$ cat src/rtl/speicher_pkg.sv
// Shared definitions for the RAM access controller: FSM states, requester tags
// and the address-width helper.
package speicher_pkg;

    typedef enum logic [1:0] {
        LEERLAUF = 2'd0,
        ZUGRIFF  = 2'd1,
        ERFASSEN = 2'd2
    } zustand_t;

    typedef enum logic {
        QUELLE_BEFEHL = 1'b0,
        QUELLE_DATEN  = 1'b1
    } quelle_t;

    function automatic int adressbreite(input int worte);
        return (worte > 1) ? $clog2(worte) : 1;
    endfunction

endpackage

$ cat src/rtl/ram_zugriffssteuerung_if.sv
// Core-side request/response bundle. Handshake: a request transfers in the cycle
// where Anfrage and Bereit are both 1; responses are one-cycle Gueltig pulses with no backpressure.
interface ram_zugriffssteuerung_if
    import speicher_pkg::*;
#(
    parameter int WORDSIZE = 32,
    parameter int WORDS    = 256
);
    localparam int ADDRWIDTH = adressbreite(WORDS);

    logic                 BefehlAnfrage;
    logic [ADDRWIDTH-1:0] BefehlAdresse;
    logic                 BefehlBereit;
    logic                 BefehlGueltig;
    logic [WORDSIZE-1:0]  BefehlDaten;

    logic                 DatenAnfrage;
    logic                 DatenSchreiben;
    logic [ADDRWIDTH-1:0] DatenAdresse;
    logic [WORDSIZE-1:0]  DatenSchreibwert;
    logic                 DatenBereit;
    logic                 DatenGueltig;
    logic [WORDSIZE-1:0]  DatenLesewert;

    modport master (
        output BefehlAnfrage, BefehlAdresse,
        output DatenAnfrage, DatenSchreiben, DatenAdresse, DatenSchreibwert,
        input  BefehlBereit, BefehlGueltig, BefehlDaten,
        input  DatenBereit, DatenGueltig, DatenLesewert
    );

    modport slave (
        input  BefehlAnfrage, BefehlAdresse,
        input  DatenAnfrage, DatenSchreiben, DatenAdresse, DatenSchreibwert,
        output BefehlBereit, BefehlGueltig, BefehlDaten,
        output DatenBereit, DatenGueltig, DatenLesewert
    );

endinterface

$ cat src/rtl/zugriff_arbiter.sv
// Two-requester round-robin arbiter; the last-grant register only moves when a
// grant is actually taken while enabled.
module zugriff_arbiter
    import speicher_pkg::*;
(
    input  logic    clk_i,
    input  logic    rst_i,
    input  logic    freigabe_i,
    input  logic    anfrage_befehl_i,
    input  logic    anfrage_daten_i,
    output logic    bereit_befehl_o,
    output logic    bereit_daten_o,
    output quelle_t gewinner_o
);

    quelle_t letzter_q, letzter_d;
    quelle_t wahl;

    always_comb begin
        wahl = QUELLE_DATEN;
        if (anfrage_befehl_i && anfrage_daten_i) begin
            wahl = (letzter_q == QUELLE_BEFEHL) ? QUELLE_DATEN : QUELLE_BEFEHL;
        end else if (anfrage_befehl_i) begin
            wahl = QUELLE_BEFEHL;
        end
        bereit_befehl_o = freigabe_i && anfrage_befehl_i && (wahl == QUELLE_BEFEHL);
        bereit_daten_o  = freigabe_i && anfrage_daten_i && (wahl == QUELLE_DATEN);
        gewinner_o      = wahl;
        letzter_d       = (bereit_befehl_o || bereit_daten_o) ? wahl : letzter_q;
    end

    // Starting from "fetch granted last" lets data win the first tie.
    always_ff @(posedge clk_i) begin
        if (rst_i) begin
            letzter_q <= QUELLE_BEFEHL;
        end else begin
            letzter_q <= letzter_d;
        end
    end

endmodule

$ cat src/rtl/ram_zugriffssteuerung.sv
// Initiator for a single-port synchronous RAM: arbitrates fetch and load/store
// requests, sequences each access over three cycles and returns the read word.
module ram_zugriffssteuerung
    import speicher_pkg::*;
#(
    parameter int WORDSIZE = 32,
    parameter int WORDS    = 256,
    localparam int ADDRWIDTH = adressbreite(WORDS)
) (
    input  logic                   Clock,
    input  logic                   Reset,
    ram_zugriffssteuerung_if.slave kern,
    output logic                   SchreibenAn,
    output logic [WORDSIZE-1:0]    DatenRein,
    output logic [ADDRWIDTH-1:0]   Adresse,
    input  logic [WORDSIZE-1:0]    DatenRaus,
    output zustand_t               Zustand
);

    localparam logic [ADDRWIDTH:0] GRENZE = (ADDRWIDTH + 1)'(WORDS);

    zustand_t             zustand_q;
    quelle_t              besitzer_q;
    quelle_t              gewinner;
    logic                 schreiben_q;
    logic                 speichern_q;
    logic                 im_bereich_q;
    logic [ADDRWIDTH-1:0] adresse_q;
    logic [WORDSIZE-1:0]  datenrein_q;
    logic [WORDSIZE-1:0]  befehl_daten_q;
    logic [WORDSIZE-1:0]  daten_lese_q;
    logic                 befehl_gueltig_q;
    logic                 daten_gueltig_q;
    logic                 bereit_befehl;
    logic                 bereit_daten;
    logic                 freigabe;
    logic [ADDRWIDTH-1:0] neue_adresse;
    logic                 neu_im_bereich;

    assign freigabe = (zustand_q == LEERLAUF) && !Reset;

    zugriff_arbiter u_arbiter (
        .clk_i            (Clock),
        .rst_i            (Reset),
        .freigabe_i       (freigabe),
        .anfrage_befehl_i (kern.BefehlAnfrage),
        .anfrage_daten_i  (kern.DatenAnfrage),
        .bereit_befehl_o  (bereit_befehl),
        .bereit_daten_o   (bereit_daten),
        .gewinner_o       (gewinner)
    );

    // Addresses beyond WORDS exist only for non-power-of-two depths.
    assign neue_adresse   = bereit_daten ? kern.DatenAdresse : kern.BefehlAdresse;
    assign neu_im_bereich = {1'b0, neue_adresse} < GRENZE;

    always_ff @(posedge Clock) begin
        if (Reset) begin
            zustand_q        <= LEERLAUF;
            besitzer_q       <= QUELLE_BEFEHL;
            schreiben_q      <= 1'b0;
            speichern_q      <= 1'b0;
            im_bereich_q     <= 1'b0;
            adresse_q        <= '0;
            datenrein_q      <= '0;
            befehl_daten_q   <= '0;
            daten_lese_q     <= '0;
            befehl_gueltig_q <= 1'b0;
            daten_gueltig_q  <= 1'b0;
        end else begin
            befehl_gueltig_q <= 1'b0;
            daten_gueltig_q  <= 1'b0;
            unique case (zustand_q)
                LEERLAUF: begin
                    if (bereit_befehl || bereit_daten) begin
                        zustand_q    <= ZUGRIFF;
                        besitzer_q   <= gewinner;
                        adresse_q    <= neue_adresse;
                        im_bereich_q <= neu_im_bereich;
                        speichern_q  <= bereit_daten && kern.DatenSchreiben;
                        schreiben_q  <= bereit_daten && kern.DatenSchreiben && neu_im_bereich;
                        if (bereit_daten) begin
                            datenrein_q <= kern.DatenSchreibwert;
                        end
                    end
                end
                ZUGRIFF: begin
                    schreiben_q <= 1'b0;
                    zustand_q   <= ERFASSEN;
                end
                ERFASSEN: begin
                    zustand_q <= LEERLAUF;
                    if (besitzer_q == QUELLE_BEFEHL) begin
                        befehl_gueltig_q <= 1'b1;
                        befehl_daten_q   <= im_bereich_q ? DatenRaus : '0;
                    end else begin
                        daten_gueltig_q <= 1'b1;
                        if (!speichern_q) begin
                            daten_lese_q <= im_bereich_q ? DatenRaus : '0;
                        end
                    end
                end
                default: zustand_q <= LEERLAUF;
            endcase
        end
    end

    assign kern.BefehlBereit  = bereit_befehl;
    assign kern.DatenBereit   = bereit_daten;
    assign kern.BefehlGueltig = befehl_gueltig_q;
    assign kern.DatenGueltig  = daten_gueltig_q;
    assign kern.BefehlDaten   = befehl_daten_q;
    assign kern.DatenLesewert = daten_lese_q;
    assign SchreibenAn        = schreiben_q;
    assign DatenRein          = datenrein_q;
    assign Adresse            = adresse_q;
    assign Zustand            = zustand_q;

endmodule
$ cat src/flat_wrapper.sv
// flat-port wrapper written by rule: the top's interface ports become plain ports
module ram_zugriffssteuerung_flat import speicher_pkg::*;
#(
    parameter int WORDSIZE = 32,
    parameter int WORDS    = 256,
    localparam int ADDRWIDTH = adressbreite(WORDS)
)
  (Clock, Reset, SchreibenAn, DatenRein, Adresse, DatenRaus, Zustand, kern_BefehlAnfrage, kern_BefehlAdresse, kern_DatenAnfrage, kern_DatenSchreiben, kern_DatenAdresse, kern_DatenSchreibwert, kern_BefehlBereit, kern_BefehlGueltig, kern_BefehlDaten, kern_DatenBereit, kern_DatenGueltig, kern_DatenLesewert);
  ram_zugriffssteuerung_if #(.WORDSIZE(WORDSIZE), .WORDS(WORDS)) kern_i ();
  input  logic Clock;
  input  logic Reset;
  output logic SchreibenAn;
  output logic [WORDSIZE-1:0] DatenRein;
  output logic [ADDRWIDTH-1:0] Adresse;
  input  logic [WORDSIZE-1:0] DatenRaus;
  output zustand_t Zustand;
  input wire logic [$bits(kern_i.BefehlAnfrage)-1:0] kern_BefehlAnfrage;
  input wire logic [$bits(kern_i.BefehlAdresse)-1:0] kern_BefehlAdresse;
  input wire logic [$bits(kern_i.DatenAnfrage)-1:0] kern_DatenAnfrage;
  input wire logic [$bits(kern_i.DatenSchreiben)-1:0] kern_DatenSchreiben;
  input wire logic [$bits(kern_i.DatenAdresse)-1:0] kern_DatenAdresse;
  input wire logic [$bits(kern_i.DatenSchreibwert)-1:0] kern_DatenSchreibwert;
  output wire logic [$bits(kern_i.BefehlBereit)-1:0] kern_BefehlBereit;
  output wire logic [$bits(kern_i.BefehlGueltig)-1:0] kern_BefehlGueltig;
  output wire logic [$bits(kern_i.BefehlDaten)-1:0] kern_BefehlDaten;
  output wire logic [$bits(kern_i.DatenBereit)-1:0] kern_DatenBereit;
  output wire logic [$bits(kern_i.DatenGueltig)-1:0] kern_DatenGueltig;
  output wire logic [$bits(kern_i.DatenLesewert)-1:0] kern_DatenLesewert;
  assign kern_i.BefehlAnfrage = kern_BefehlAnfrage;
  assign kern_i.BefehlAdresse = kern_BefehlAdresse;
  assign kern_i.DatenAnfrage = kern_DatenAnfrage;
  assign kern_i.DatenSchreiben = kern_DatenSchreiben;
  assign kern_i.DatenAdresse = kern_DatenAdresse;
  assign kern_i.DatenSchreibwert = kern_DatenSchreibwert;
  assign kern_BefehlBereit = kern_i.BefehlBereit;
  assign kern_BefehlGueltig = kern_i.BefehlGueltig;
  assign kern_BefehlDaten = kern_i.BefehlDaten;
  assign kern_DatenBereit = kern_i.DatenBereit;
  assign kern_DatenGueltig = kern_i.DatenGueltig;
  assign kern_DatenLesewert = kern_i.DatenLesewert;
  ram_zugriffssteuerung #(.WORDSIZE(WORDSIZE), .WORDS(WORDS)) u_core (.Clock(Clock), .Reset(Reset), .kern(kern_i), .SchreibenAn(SchreibenAn), .DatenRein(DatenRein), .Adresse(Adresse), .DatenRaus(DatenRaus), .Zustand(Zustand));
endmodule
$ cat config.mk
export PLATFORM = ihp-sg13g2
export DESIGN_NAME = ram_zugriffssteuerung_flat
export DESIGN_NICKNAME = d
export VERILOG_FILES = /design/src/rtl/speicher_pkg.sv /design/src/rtl/ram_zugriffssteuerung_if.sv /design/src/rtl/zugriff_arbiter.sv /design/src/rtl/ram_zugriffssteuerung.sv /design/src/flat_wrapper.sv
export SDC_FILE = /design/constraint.sdc
export NUM_CORES = 1
export LEC_CHECK = 0
export ABC_AREA = 1
export BUFFER_PORTS_ARGS = -buffer_cell sg13g2_buf_2
export CAP_MARGIN = 20
export CORE_MARGIN = 20
export CORE_UTILIZATION = 50
export DETAILED_ROUTE_END_ITERATION = 10
export PLACE_DENSITY = 0.82
export SLEW_MARGIN = 20
export SYNTH_ARGS = -nofsm -noshare
export SYNTH_HDL_FRONTEND = slang
export SYNTH_SLANG_ARGS = --single-unit
$ cat constraint.sdc
create_clock -name Clock -period 1.15 [get_ports Clock]
set_input_delay 0.115 -clock Clock [delete_from_list [all_inputs] [get_ports Clock]]
set_output_delay 0.115 -clock Clock [all_outputs]
set_load 0.02 [all_outputs]
==> results of run 1 <==
[path summary, 6_finish.rpt]
kind	from	to	slack, ns	cells after the start
min reg2reg	u_core.Adresse[3]	u_core.Adresse[3]	0.31	2
max reg2reg	u_core.Zustand[0]	u_core.DatenRein[27]	-0.10	10
min	kern_DatenAdresse[6]	u_core.Adresse[6]	0.04	3
max	u_core.Zustand[0]	u_core.DatenRein[27]	-0.10	10
[repair_timing]
action	in CTS	in global routing
pin swaps	6	7
hold endpoints to repair	91	5
hold buffers	69	7
setup buffers	14	14
endpoints found under the setup margin	22	88
resized for setup	19	39
[logic make-up (layout without fill, tap and decap cells)]
| logic type | Yosys count | after routing | share of synthesized area |
|---|---|---|---|
| buffers and inverters | 83 | 420 | 0.0792 |
| other | 1 | 112 | 0.000836 |
| and+or+nand+nor | 90 | 90 | 0.0788 |
| DFF | 112 | 112 | 0.632 |
| AOI/OAI and AO/OA | 199 | 199 | 0.209 |
[state kept, by name, indices dropped and copies added, names as in the netlist]
| register | count |
|---|---|
| u_core.DatenRein | 32 |
| u_core.kern.BefehlDaten | 32 |
| u_core.kern.DatenLesewert | 32 |
| u_core.Adresse | 8 |
| u_core.Zustand | 2 |
| u_core.SchreibenAn | 1 |
| u_core.besitzer_q | 1 |
| u_core.im_bereich_q | 1 |
| u_core.kern.BefehlGueltig | 1 |
| u_core.kern.DatenGueltig | 1 |
| u_core.speichern_q | 1 |
[worst min-delay path: cells and delay by family]
family | cells | cell delay [ns]
AOI/OAI and AO/OA | 2 | 0.16
buffers and inverters | 1 | 0.06
[cell usage in the layout (no fill, tap or decap), drive strengths merged]
cell	netlist	routed
nor2	36	36
nor2b	1	1
inv	45	45
tiehi	1	112
dlygate4sd3	0	76
a22oi	8	8
o21ai	82	82
nor3	9	9
a21oi	109	109
nand3	4	4
dfrbpq	112	112
nand2	39	39
nand2b	1	1
buf	38	299
[cell usage after synthesis, drive strengths merged]
cell type / n / area [um^2]
a21oi: 109 / 989
a22oi: 8 / 86.8
buf: 38 / 437
dfrbpq: 112 / 5490
inv: 45 / 250
nand2: 39 / 283
nand2b: 1 / 9.07
nand3: 4 / 36.3
nor2: 36 / 265
nor2b: 1 / 9.07
nor3: 9 / 81.6
o21ai: 82 / 744
tiehi: 1 / 7.26
[routing by layer]
| layer | routed length, um | up-vias |
|---|---|---|
| Metal1 | - | 2512 |
| Metal2 | 14200 | 2451 |
| Metal3 | 10600 | 264 |
| Metal4 | 1780 | 2 |
| Metal5 | 8 | - |
[power by group through the flow]
stage | Sequential [W] | Combinational, W | Clock [W]
after floorplan | 0.00577 | 0.000347 | 0
after global placement | 0.00567 | 0.000832 | 0
after detailed placement | 0.00568 | 0.000856 | 0
after CTS | 0.00562 | 0.00105 | 0.00196
after global routing | 0.00564 | 0.00129 | 0.00209
final | 0.00564 | 0.00121 | 0.00194
[stage by stage]
step | worst slack, ns | total power [W] | std cells
finish | -0.102 | 0.00878 | 933
global route | -0.192 | 0.00903 | 933
CTS | -0.0563 | 0.00863 | 916
detailed placement | -0.0581 | 0.00654 | 817
global placement | 0.0693 | 0.00651 | 817
floorplan | 0.152 | 0.00612 | 596
[cell type report]
class,instances,area (um^2),area share
Inverter,45,261,0.0189
Timing Repair Buffer,358,4310,0.312
Sequential cell,112,5490,0.398
Clock buffer,17,392,0.0284
Multi-Input combinational cell,289,2550,0.184
Tie cell,112,813,0.0588
==> key figures, run 1 <==
Global routing
  – Total gr overflow: 0
  – GR Util All Layers: 0.113
  – Via count of the first global-routing pass: 5110
  – Most Crowded Layer GR: Metal2
  – Metal3 capacity usage during global routing: 0.164
  – GR Util Metal4: 0.00453
  – Initial antenna violation count: 0
  – GR Layer Usage Metal2: 0.299
  – Largest net degree at the start of global routing: 17
  – Global-route wire length before repair: roughly 37 mm

Clock tree
  – Root buf cell: sg13g2_buf_4
  – CTS tree: built
  – Clk sink count: roughly 110
  – H-tree Lvls: 4
  – Number of buffers on the longest clock path: 2
  – Number of CTS-inserted buffers: 17
  – Clock latency on the worst-skew pair: approximately 0.34 ns
  – Clock transition at path regs: 0.04 ns

Outcome
  – Violated checks: max-fanout violations, negative setup slack
  – Result of the run: complete, but fails checks

Place
  – Area after DPL: between 10000 and 15000 um^2
  – HPWL after DPL: 17.3 mm
  – GP Congestion: 0.614
  – Number of buffers inserted by port buffering: about 200

STA
  – Setup repair after global routing missed its margin: yes
  – Tmin final: between 1 and 1.5 ns
  – Fin Hold WS: 0.0390 ns
  – Maximum clock rate: between 700 and 800 MHz
  – Number of max-fanout violations in the final report: 1
  – Final Cycle Share: 1.09
  – Total negative slack: -1.48 ns
  – Pins over their slew limit: 0
  – Final setup slack of the worst path: -0.102 ns
  – Transition time of the tightest slew-check pin: 0.192 ns
  – Final Hold Violating Endpoints: 0
  – Setup clock skew after layout: 0.00950 ns
  – Relative slew margins: 0.924
  – Final setup fails: 30

Synth
  – Average cell area after synthesis: ~18 um^2
  – Register bit count reported by yosys: about 110
  – Synth Cell Area: just under 9000 um^2
  – Yosys warning count: 1
  – Portion of the post-synthesis area used by sequential elements: 0.632
  – Distinct cell type count of the synthesized netlist: 18
  – Cells after synthesis: between 400 and 500

Floorplanning
  – Vertical die dimension: roughly 170 um
  – Area enclosed by the die boundary: a little under 30000 um^2
  – Overall die width: around 170 um
  – Initial standard-cell utilization of the core: 0.514
  – Tap cell count: 0
  – Num rows: 34
  – Core region area: between 15000 and 20000 um^2
  – Number of top-level pins: a little under 200

Pwr
  – Power density relative to cell area: roughly 640 nW/um^2
  – Internal power: just over 0.007 W
  – Pleak: 334 nW
  – Maximum VDD drop: about 7.4 mV
  – Combinational share of power: 0.138
  – Sw Share: 0.182
  – Clock share of power: 0.221
  – Net Sw Power: between 0.0015 and 0.002 W
  – Fraction of power consumed by sequential logic: 0.642

Worst setup path
  – Critical path capture point type: flop
  – Data arrival time of the critical path: between 1 and 1.5 ns
  – Max stage delay on crit path: roughly 0.20 ns
  – Path type of the worst setup path: flop to flop
  – Combined buffer and inverter count along the critical path: 5
  – Largest delay share family, worst path: buffers and inverters
  – Library cell contributing the largest single delay on the critical path: sg13g2_dfrbpq_2
  – Biggest fanout along the worst timing path: 7
  – Required arrival time at the worst endpoint: around 1.4 ns
  – Type of origin of the critical path: flop
  – Cell-by-cell trace of the critical path: nor2_2 > nand3_1 > nor2_2 > buf_1 > buf_8 > buf_16 > buf_16 > buf_1 > o21ai_1 > a21oi_1

Final layout
  – Final core utilization: 0.817
  – Number of antenna diodes: 0
  – Number of fillers in the final layout: 567
  – Post-route cell area: around 14000 um^2
  – Layout overhead on the synthesized area: 59.1%
  – NumNets Final: 1020
  – Share of post-route cells with drive strength above 1: 0.286

Route
  – ANT nets after route: 0
  – Post-detailed-route via-to-cell ratio: between 5 and 6
  – First-iteration detailed-routing DRC count: about 440
  – Detailed-route DRC error count: 0
  – DRT Pass-1 Iters: 5
  – Final wirelength: 26.5 mm
  – Total via count after detailed routing: approximately 5200
  – WL/cell: about 28 um

Job
  – # Max-Cap Violations: 0

Worst hold path
  – Kind of path behind the tightest hold check: input port to flop
Note: power is estimated with default switching activity, not from simulation.
==> run 2: changes to the inputs <==
--- a/config.mk
+++ b/config.mk
@@ -10,6 +10,7 @@
 export CAP_MARGIN = 20
 export CORE_MARGIN = 20
 export CORE_UTILIZATION = 50
+export CTS_CLUSTER_SIZE = 5
 export DETAILED_ROUTE_END_ITERATION = 10
 export PLACE_DENSITY = 0.82
 export SLEW_MARGIN = 20
==> constraint.sdc (replaced) <==
create_clock -name Clock -period 1.39 [get_ports Clock]
set_input_delay 0.139 -clock Clock [delete_from_list [all_inputs] [get_ports Clock]]
set_output_delay 0.139 -clock Clock [all_outputs]
set_load 0.02 [all_outputs]
==> key figures, run 2 (same netlist as run 1, synthesis figures left out) <==
Outcome
  – Result of the run: complete, but fails checks
  – Violated checks: max-fanout violations

STA
  – Pins over their slew limit: 0
  – Setup repair after global routing missed its margin: yes
  – Tmin final: between 1 and 1.5 ns
  – Number of max-fanout violations in the final report: 1
  – Relative slew margins: 0.909
  – Final Cycle Share: 0.951
  – Maximum clock rate: about 760 MHz
  – Fin Hold WS: 0.0174 ns
  – Final Hold Violating Endpoints: 0
  – Transition time of the tightest slew-check pin: roughly 0.23 ns
  – Final setup slack of the worst path: 0.0686 ns
  – Final setup fails: 0
  – Setup clock skew after layout: about 0.0028 ns

Clock tree
  – CTS tree: built
  – Clk sink count: around 110
  – Clock transition at path regs: 0.04 ns
  – Number of buffers on the longest clock path: 2
  – Number of CTS-inserted buffers: 17
  – Root buf cell: sg13g2_buf_4
  – H-tree Lvls: 4
  – Clock latency on the worst-skew pair: between 0.3 and 0.4 ns

Floorplanning
  – Number of top-level pins: 196
  – Num rows: 34
  – Initial standard-cell utilization of the core: 0.514
  – Core region area: roughly 17000 um^2
  – Overall die width: roughly 170 um
  – Vertical die dimension: around 170 um
  – Tap cell count: 0
  – Area enclosed by the die boundary: about 30000 um^2

Final layout
  – Post-route cell area: between 10000 and 15000 um^2
  – Commonest non-fill, non-tap cell in the layout: sg13g2_buf_2
  – NumNets Final: between 900 and 1000
  – Share of post-route cells with drive strength above 1: 0.258
  – Layout overhead on the synthesized area: 46.6%
  – Register area: between 5000 and 6000 um^2
  – Number of fillers in the final layout: between 700 and 800
  – Area of the multi-input gates: ~2500 um^2
  – Most used cells in the layout excluding fill and tap cells: 199 x sg13g2_buf_2, 112 x sg13g2_tiehi, 110 x sg13g2_dfrbpq_1
  – Final core utilization: 0.753
  – Number of antenna diodes: 0

Route
  – First-iteration detailed-routing DRC count: 234
  – Detailed-route DRC error count: 0
  – Total via count after detailed routing: about 4700
  – Metal2 Wirelength: around 12 mm
  – Post-detailed-route via-to-cell ratio: 5.25
  – Metal4 routed WL: a little under 900 um
  – DRT Pass-1 Iters: 4
  – Final wirelength: ~23 mm
  – Total length of routed Metal3 wires: between 9 and 10 mm
  – ANT nets after route: 0
  – WL/cell: 25.5 um

Global routing
  – Largest net degree at the start of global routing: 17
  – Via count of the first global-routing pass: approximately 4800
  – Total gr overflow: 0
  – Initial antenna violation count: 0
  – GR Util All Layers: 0.103
  – Global-route wire length before repair: about 34 mm

Worst setup path
  – Required arrival time at the worst endpoint: between 1 and 1.5 ns
  – Cell-by-cell trace of the critical path: inv_1 > a21oi_1 > nand2_1 > inv_1 > buf_2 > buf_2
  – Biggest fanout along the worst timing path: 8
  – Data arrival time of the critical path: ~1.2 ns
  – Max stage delay on crit path: about 0.21 ns
  – Critical path capture point type: output pin
  – Type of origin of the critical path: flop
  – Library cell contributing the largest single delay on the critical path: sg13g2_dfrbpq_1
  – Path type of the worst setup path: flop to output pin

Pwr
  – Maximum VDD drop: just over 10 mV
  – Power density relative to cell area: roughly 550 nW/um^2
  – Pleak: 361 nW
  – Total chip power: around 0.007 W

Place
  – GP Congestion: 0.601
  – Area after DPL: around 11000 um^2
  – HPWL after DPL: between 15 and 20 mm
  – Number of buffers inserted by port buffering: ~200
  – Pre-CTS worst setup slack: 0.166 ns

Job
  – # Max-Cap Violations: 0

Worst hold path
  – Kind of path behind the tightest hold check: input port to flop
-- run 2: path summary, 6_finish.rpt --
path	start	to	slack, ns	depth (start not counted)
setup / recovery	u_core.besitzer_q	kern_BefehlBereit	0.07	6
hold / removal	DatenRaus[18]	u_core.kern.DatenLesewert[18]	0.02	3
setup reg to reg	u_core.Zustand[1]	u_core.Adresse[1]	0.12	9
hold reg to reg	u_core.Zustand[1]	u_core.Zustand[1]	0.29	1
-- run 2: per-stage QoR --
step	setup TNS, ns	instances
2_1_floorplan	0	596
4_1_cts	0	884
3_3_place_gp	0	816
5_1_grt	-0.0297	892
3_5_place_dp	0	816
6_report	0	892
-- run 2: what timing repair did --
action                                  4_1_cts  5_1_grt
hold endpoints to repair                     61        5
pin swaps                                     0        2
endpoints found under the setup margin        1        2
setup buffers                                 0        4
gates resized for setup                       1        8
hold buffers                                 51        4
-- run 2: per-layer routing --
layer / GRT usage / share of wire / vias up
Metal5: 0 / 0 / -
Metal3: 0.156 / 0.43 / 136
Metal1: - / - / 2421
Metal4: 0.00141 / 0.038 / 0
Metal2: 0.268 / 0.54 / 2127
-- run 2: report_power, final --
part	switching [W]	internal [W]
Sequential	0.0000695	0.00459
Clock	0.000730	0.000869
Combinational	0.000448	0.000353
Total	0.00125	0.00581
-- run 2: critical path: cells and delay by family (launching register included) --
| family | cells | cell delay (ns) |
|---|---|---|
| buf+inv | 4 | 0.42 |
| flops | 1 | 0.21 |
| compound gates | 1 | 0.12 |
| simple gates | 1 | 0.09 |
-- run 2: final cells by class --
cell class              instances  share of cell area
repair buffers                317               0.258
inverters                      45              0.0197
multi-input cells             289               0.197
clock buffers                  17              0.0308
flip-flops and latches        112               0.431
tie cells                     112              0.0638
==> run 3: changes to the inputs <==
--- a/config.mk
+++ b/config.mk
@@ -5,14 +5,14 @@
 export SDC_FILE = /design/constraint.sdc
 export NUM_CORES = 1
 export LEC_CHECK = 0
-export ABC_AREA = 1
 export BUFFER_PORTS_ARGS = -buffer_cell sg13g2_buf_2
-export CAP_MARGIN = 20
+export CAP_MARGIN = 10
 export CORE_MARGIN = 20
 export CORE_UTILIZATION = 50
 export CTS_CLUSTER_SIZE = 5
 export DETAILED_ROUTE_END_ITERATION = 10
-export PLACE_DENSITY = 0.82
+export PLACE_DENSITY = 0.81
+export SKIP_LAST_GASP = 1
 export SLEW_MARGIN = 20
 export SYNTH_ARGS = -nofsm -noshare
 export SYNTH_HDL_FRONTEND = slang
==> key figures, run 3 <==
Worst setup path
  – Library cell contributing the largest single delay on the critical path: sg13g2_dfrbpq_2
  – Required arrival time at the worst endpoint: 1.60 ns
  – Biggest fanout along the worst timing path: 8
  – Data arrival time of the critical path: between 1.5 and 2 ns
  – Cell-by-cell trace of the critical path: nor3_2 > nand3_1 > buf_1 > buf_1 > buf_1 > buf_1 > buf_1 > buf_1 > buf_1 > buf_4 > nand2_1 > a21oi_1
  – Register-to-Register Setup Slack: 0.02 ns
  – Max stage delay on crit path: roughly 0.22 ns
  – Type of origin of the critical path: flop
  – Path type of the worst setup path: flop to flop
  – Most frequent cell on the critical path: sg13g2_buf_1
  – Critical path capture point type: flop

Synth
  – Yosys warning count: 1
  – Area share of the largest cell type after synthesis: 0.619
  – Synth Cell Area: 8860 um^2
  – Distinct cell type count of the synthesized netlist: 22
  – Cell type with the highest aggregate area in the netlist: sg13g2_dfrbpq_1
  – Leading cell types by count after synthesis: 146 x sg13g2_nand2_1, 112 x sg13g2_dfrbpq_1, 99 x sg13g2_a21oi_1, 65 x sg13g2_nand3_1, 20 x sg13g2_buf_1
  – Cells after synthesis: ~500
  – Portion of the post-synthesis area used by sequential elements: 0.619
  – Register bit count reported by yosys: approximately 110
  – Predominant post-synthesis flop cell: sg13g2_dfrbpq_1
  – Dominant cell by count in the synthesized netlist: sg13g2_nand2_1
  – Average cell area after synthesis: roughly 18 um^2
  – Biggest area contributors in the synthesized netlist: sg13g2_dfrbpq_1 62%, sg13g2_nand2_1 12%, sg13g2_a21oi_1 10%

Floorplanning
  – Tap cell count: 0
  – Num rows: 34
  – Area enclosed by the die boundary: 30000 um^2
  – Initial standard-cell utilization of the core: 0.519
  – Core region area: about 17000 um^2
  – Number of top-level pins: between 150 and 200
  – Overall die width: about 170 um
  – Vertical die dimension: between 150 and 200 um

STA
  – Maximum clock rate: 728 MHz
  – Final Hold Violating Endpoints: 0
  – Transition time of the tightest slew-check pin: roughly 0.44 ns
  – Number of max-fanout violations in the final report: 1
  – Final Cycle Share: 0.988
  – Setup repair after global routing missed its margin: yes
  – Tmin final: 1.37 ns
  – Relative slew margins: 0.825
  – Final setup slack of the worst path: around 0.017 ns
  – Final setup fails: 0
  – Pins over their slew limit: 0
  – Setup clock skew after layout: roughly 0.0055 ns

Pwr
  – Clock share of power: 0.237
  – Power density relative to cell area: just over 500 nW/um^2
  – Fraction of power consumed by sequential logic: 0.665
  – Internal power: 0.00566 W
  – Net Sw Power: roughly 0.0011 W
  – Pleak: approximately 340 nW
  – Sw Share: 0.167
  – Maximum VDD drop: 7.24 mV
  – Combinational share of power: 0.098

Route
  – Total via count after detailed routing: about 5000
  – First-iteration detailed-routing DRC count: between 300 and 400
  – Post-detailed-route via-to-cell ratio: 5.37
  – Detailed-route DRC error count: 0
  – WL/cell: between 20 and 30 um
  – DRT Pass-1 Iters: 5
  – ANT nets after route: 0
  – Final wirelength: about 25 mm

Final layout
  – Area of the multi-input gates: 2830 um^2
  – NumNets Final: 1023
  – Post-layout instance count excluding filler cells: approximately 940
  – Commonest non-fill, non-tap cell in the layout: sg13g2_buf_2
  – Number of antenna diodes: 0
  – Register area: 5490 um^2
  – Most used cells in the layout excluding fill and tap cells: 202 x sg13g2_buf_2, 146 x sg13g2_nand2_1, 112 x sg13g2_tiehi
  – Share of post-route cells with drive strength above 1: 0.248
  – Layout overhead on the synthesized area: 49.9%
  – Post-route cell area: 13300 um^2
  – Number of fillers in the final layout: between 600 and 700

Clock tree
  – Clock latency on the worst-skew pair: about 0.34 ns
  – CTS tree: built
  – H-tree Lvls: 4
  – Number of buffers on the longest clock path: 2
  – Root buf cell: sg13g2_buf_4
  – Clock transition at path regs: ~0.04 ns
  – Clk sink count: between 100 and 150
  – Number of CTS-inserted buffers: 17

Job
  – # Max-Cap Violations: 0

Global routing
  – Largest net degree at the start of global routing: 17
  – Total gr overflow: 0
  – Global-route wire length before repair: 37.1 mm
  – Initial antenna violation count: 0
  – GR Util All Layers: 0.109
  – Via count of the first global-routing pass: between 5000 and 6000

Place
  – Area after DPL: around 11000 um^2
  – Number of placed instances with taps included: 827
  – GP Congestion: between 0.6 and 0.7
  – Number of buffers inserted by port buffering: 195
  – Pre-CTS worst setup slack: roughly 0.14 ns
  – HPWL after DPL: 17.9 mm

Outcome
  – Violated checks: max-fanout violations
  – Result of the run: complete, but fails checks

Worst hold path
  – Kind of path behind the tightest hold check: input port to flop
==> run 3: per-stage QoR <==
| stage | TNS, ns | hold WS [ns] | total power [W] | utilization |
|---|---|---|---|---|
| floorplan | 0 | 0.233 | 0.00482 | - |
| global placement | 0 | 0.285 | 0.00502 | 0.671 |
| detailed placement | 0 | 0.291 | 0.00504 | 0.671 |
| CTS | 0 | 0.000217 | 0.00677 | 0.773 |
| global route | -0.458 | 0.0539 | 0.00698 | 0.777 |
| finish | 0 | 0.0475 | 0.00679 | 0.777 |
==> run 3: power groups by stage <==
stage	registers (W)	logic (W)	clock network, W
final	0.00452	0.000666	0.00161
after global routing	0.00452	0.000717	0.00174
after CTS	0.00451	0.000627	0.00163
after detailed placement	0.00456	0.000480	0
after global placement	0.00455	0.000467	0
after floorplan	0.00460	0.000225	0
==> run 3: worst paths after layout <==
kind	startpoint	endpoint	depth (start not counted)
setup reg to reg	u_core.Zustand[0]	u_core.DatenRein[3]	12
setup / recovery	u_core.Zustand[0]	u_core.DatenRein[3]	12
hold / removal	kern_DatenAdresse[5]	u_core.Adresse[5]	3
hold reg to reg	u_core.kern.BefehlDaten[27]	u_core.kern.BefehlDaten[27]	2
==> run 3: per-layer routing <==
metal / global-route usage / wire length, um / part of all wire / up-vias
Metal1: - / - / - / 2525
Metal2: 0.293 / 13600 / 0.55 / 2335
Metal3: 0.156 / 10100 / 0.41 / 164
Metal4: 0.00285 / 1030 / 0.042 / 0
Metal5: 0 / 0 / 0 / -
==> run 3: repair_timing <==
item                                    4_1_cts  5_1_grt
hold buffers                                 80        1
pin swaps                                     2        2
gates resized for setup                       0        8
endpoints found under the hold margin        98        1
setup buffers                                 8        3
endpoints found under the setup margin        1       11
==> run 3: cell type report <==
| class | count | share of cell area |
|---|---|---|
| tie | 112 | 0.0612 |
| multi-input combinational | 339 | 0.213 |
| timing repair buffer | 351 | 0.279 |
| inverter | 5 | 0.00301 |
| clock buffer | 17 | 0.0295 |
| sequential | 112 | 0.413 |
==> run 3: cells by family after synthesis <==
| logic type | share of synthesized area |
|---|---|
| buffers and inverters | 0.0604 |
| AO/OA/AOI/OAI | 0.114 |
| flip-flops | 0.619 |
| AND/OR/NAND/NOR | 0.205 |
| other | 0.000819 |
==> run 3: worst max-delay path: cells and delay by family (launching register included) <==
family	cells	cell delay, ns
buffers and inverters	8	0.65
AOI/OAI and AO/OA	1	0.08
and+or+nand+nor	3	0.30
DFF	1	0.22
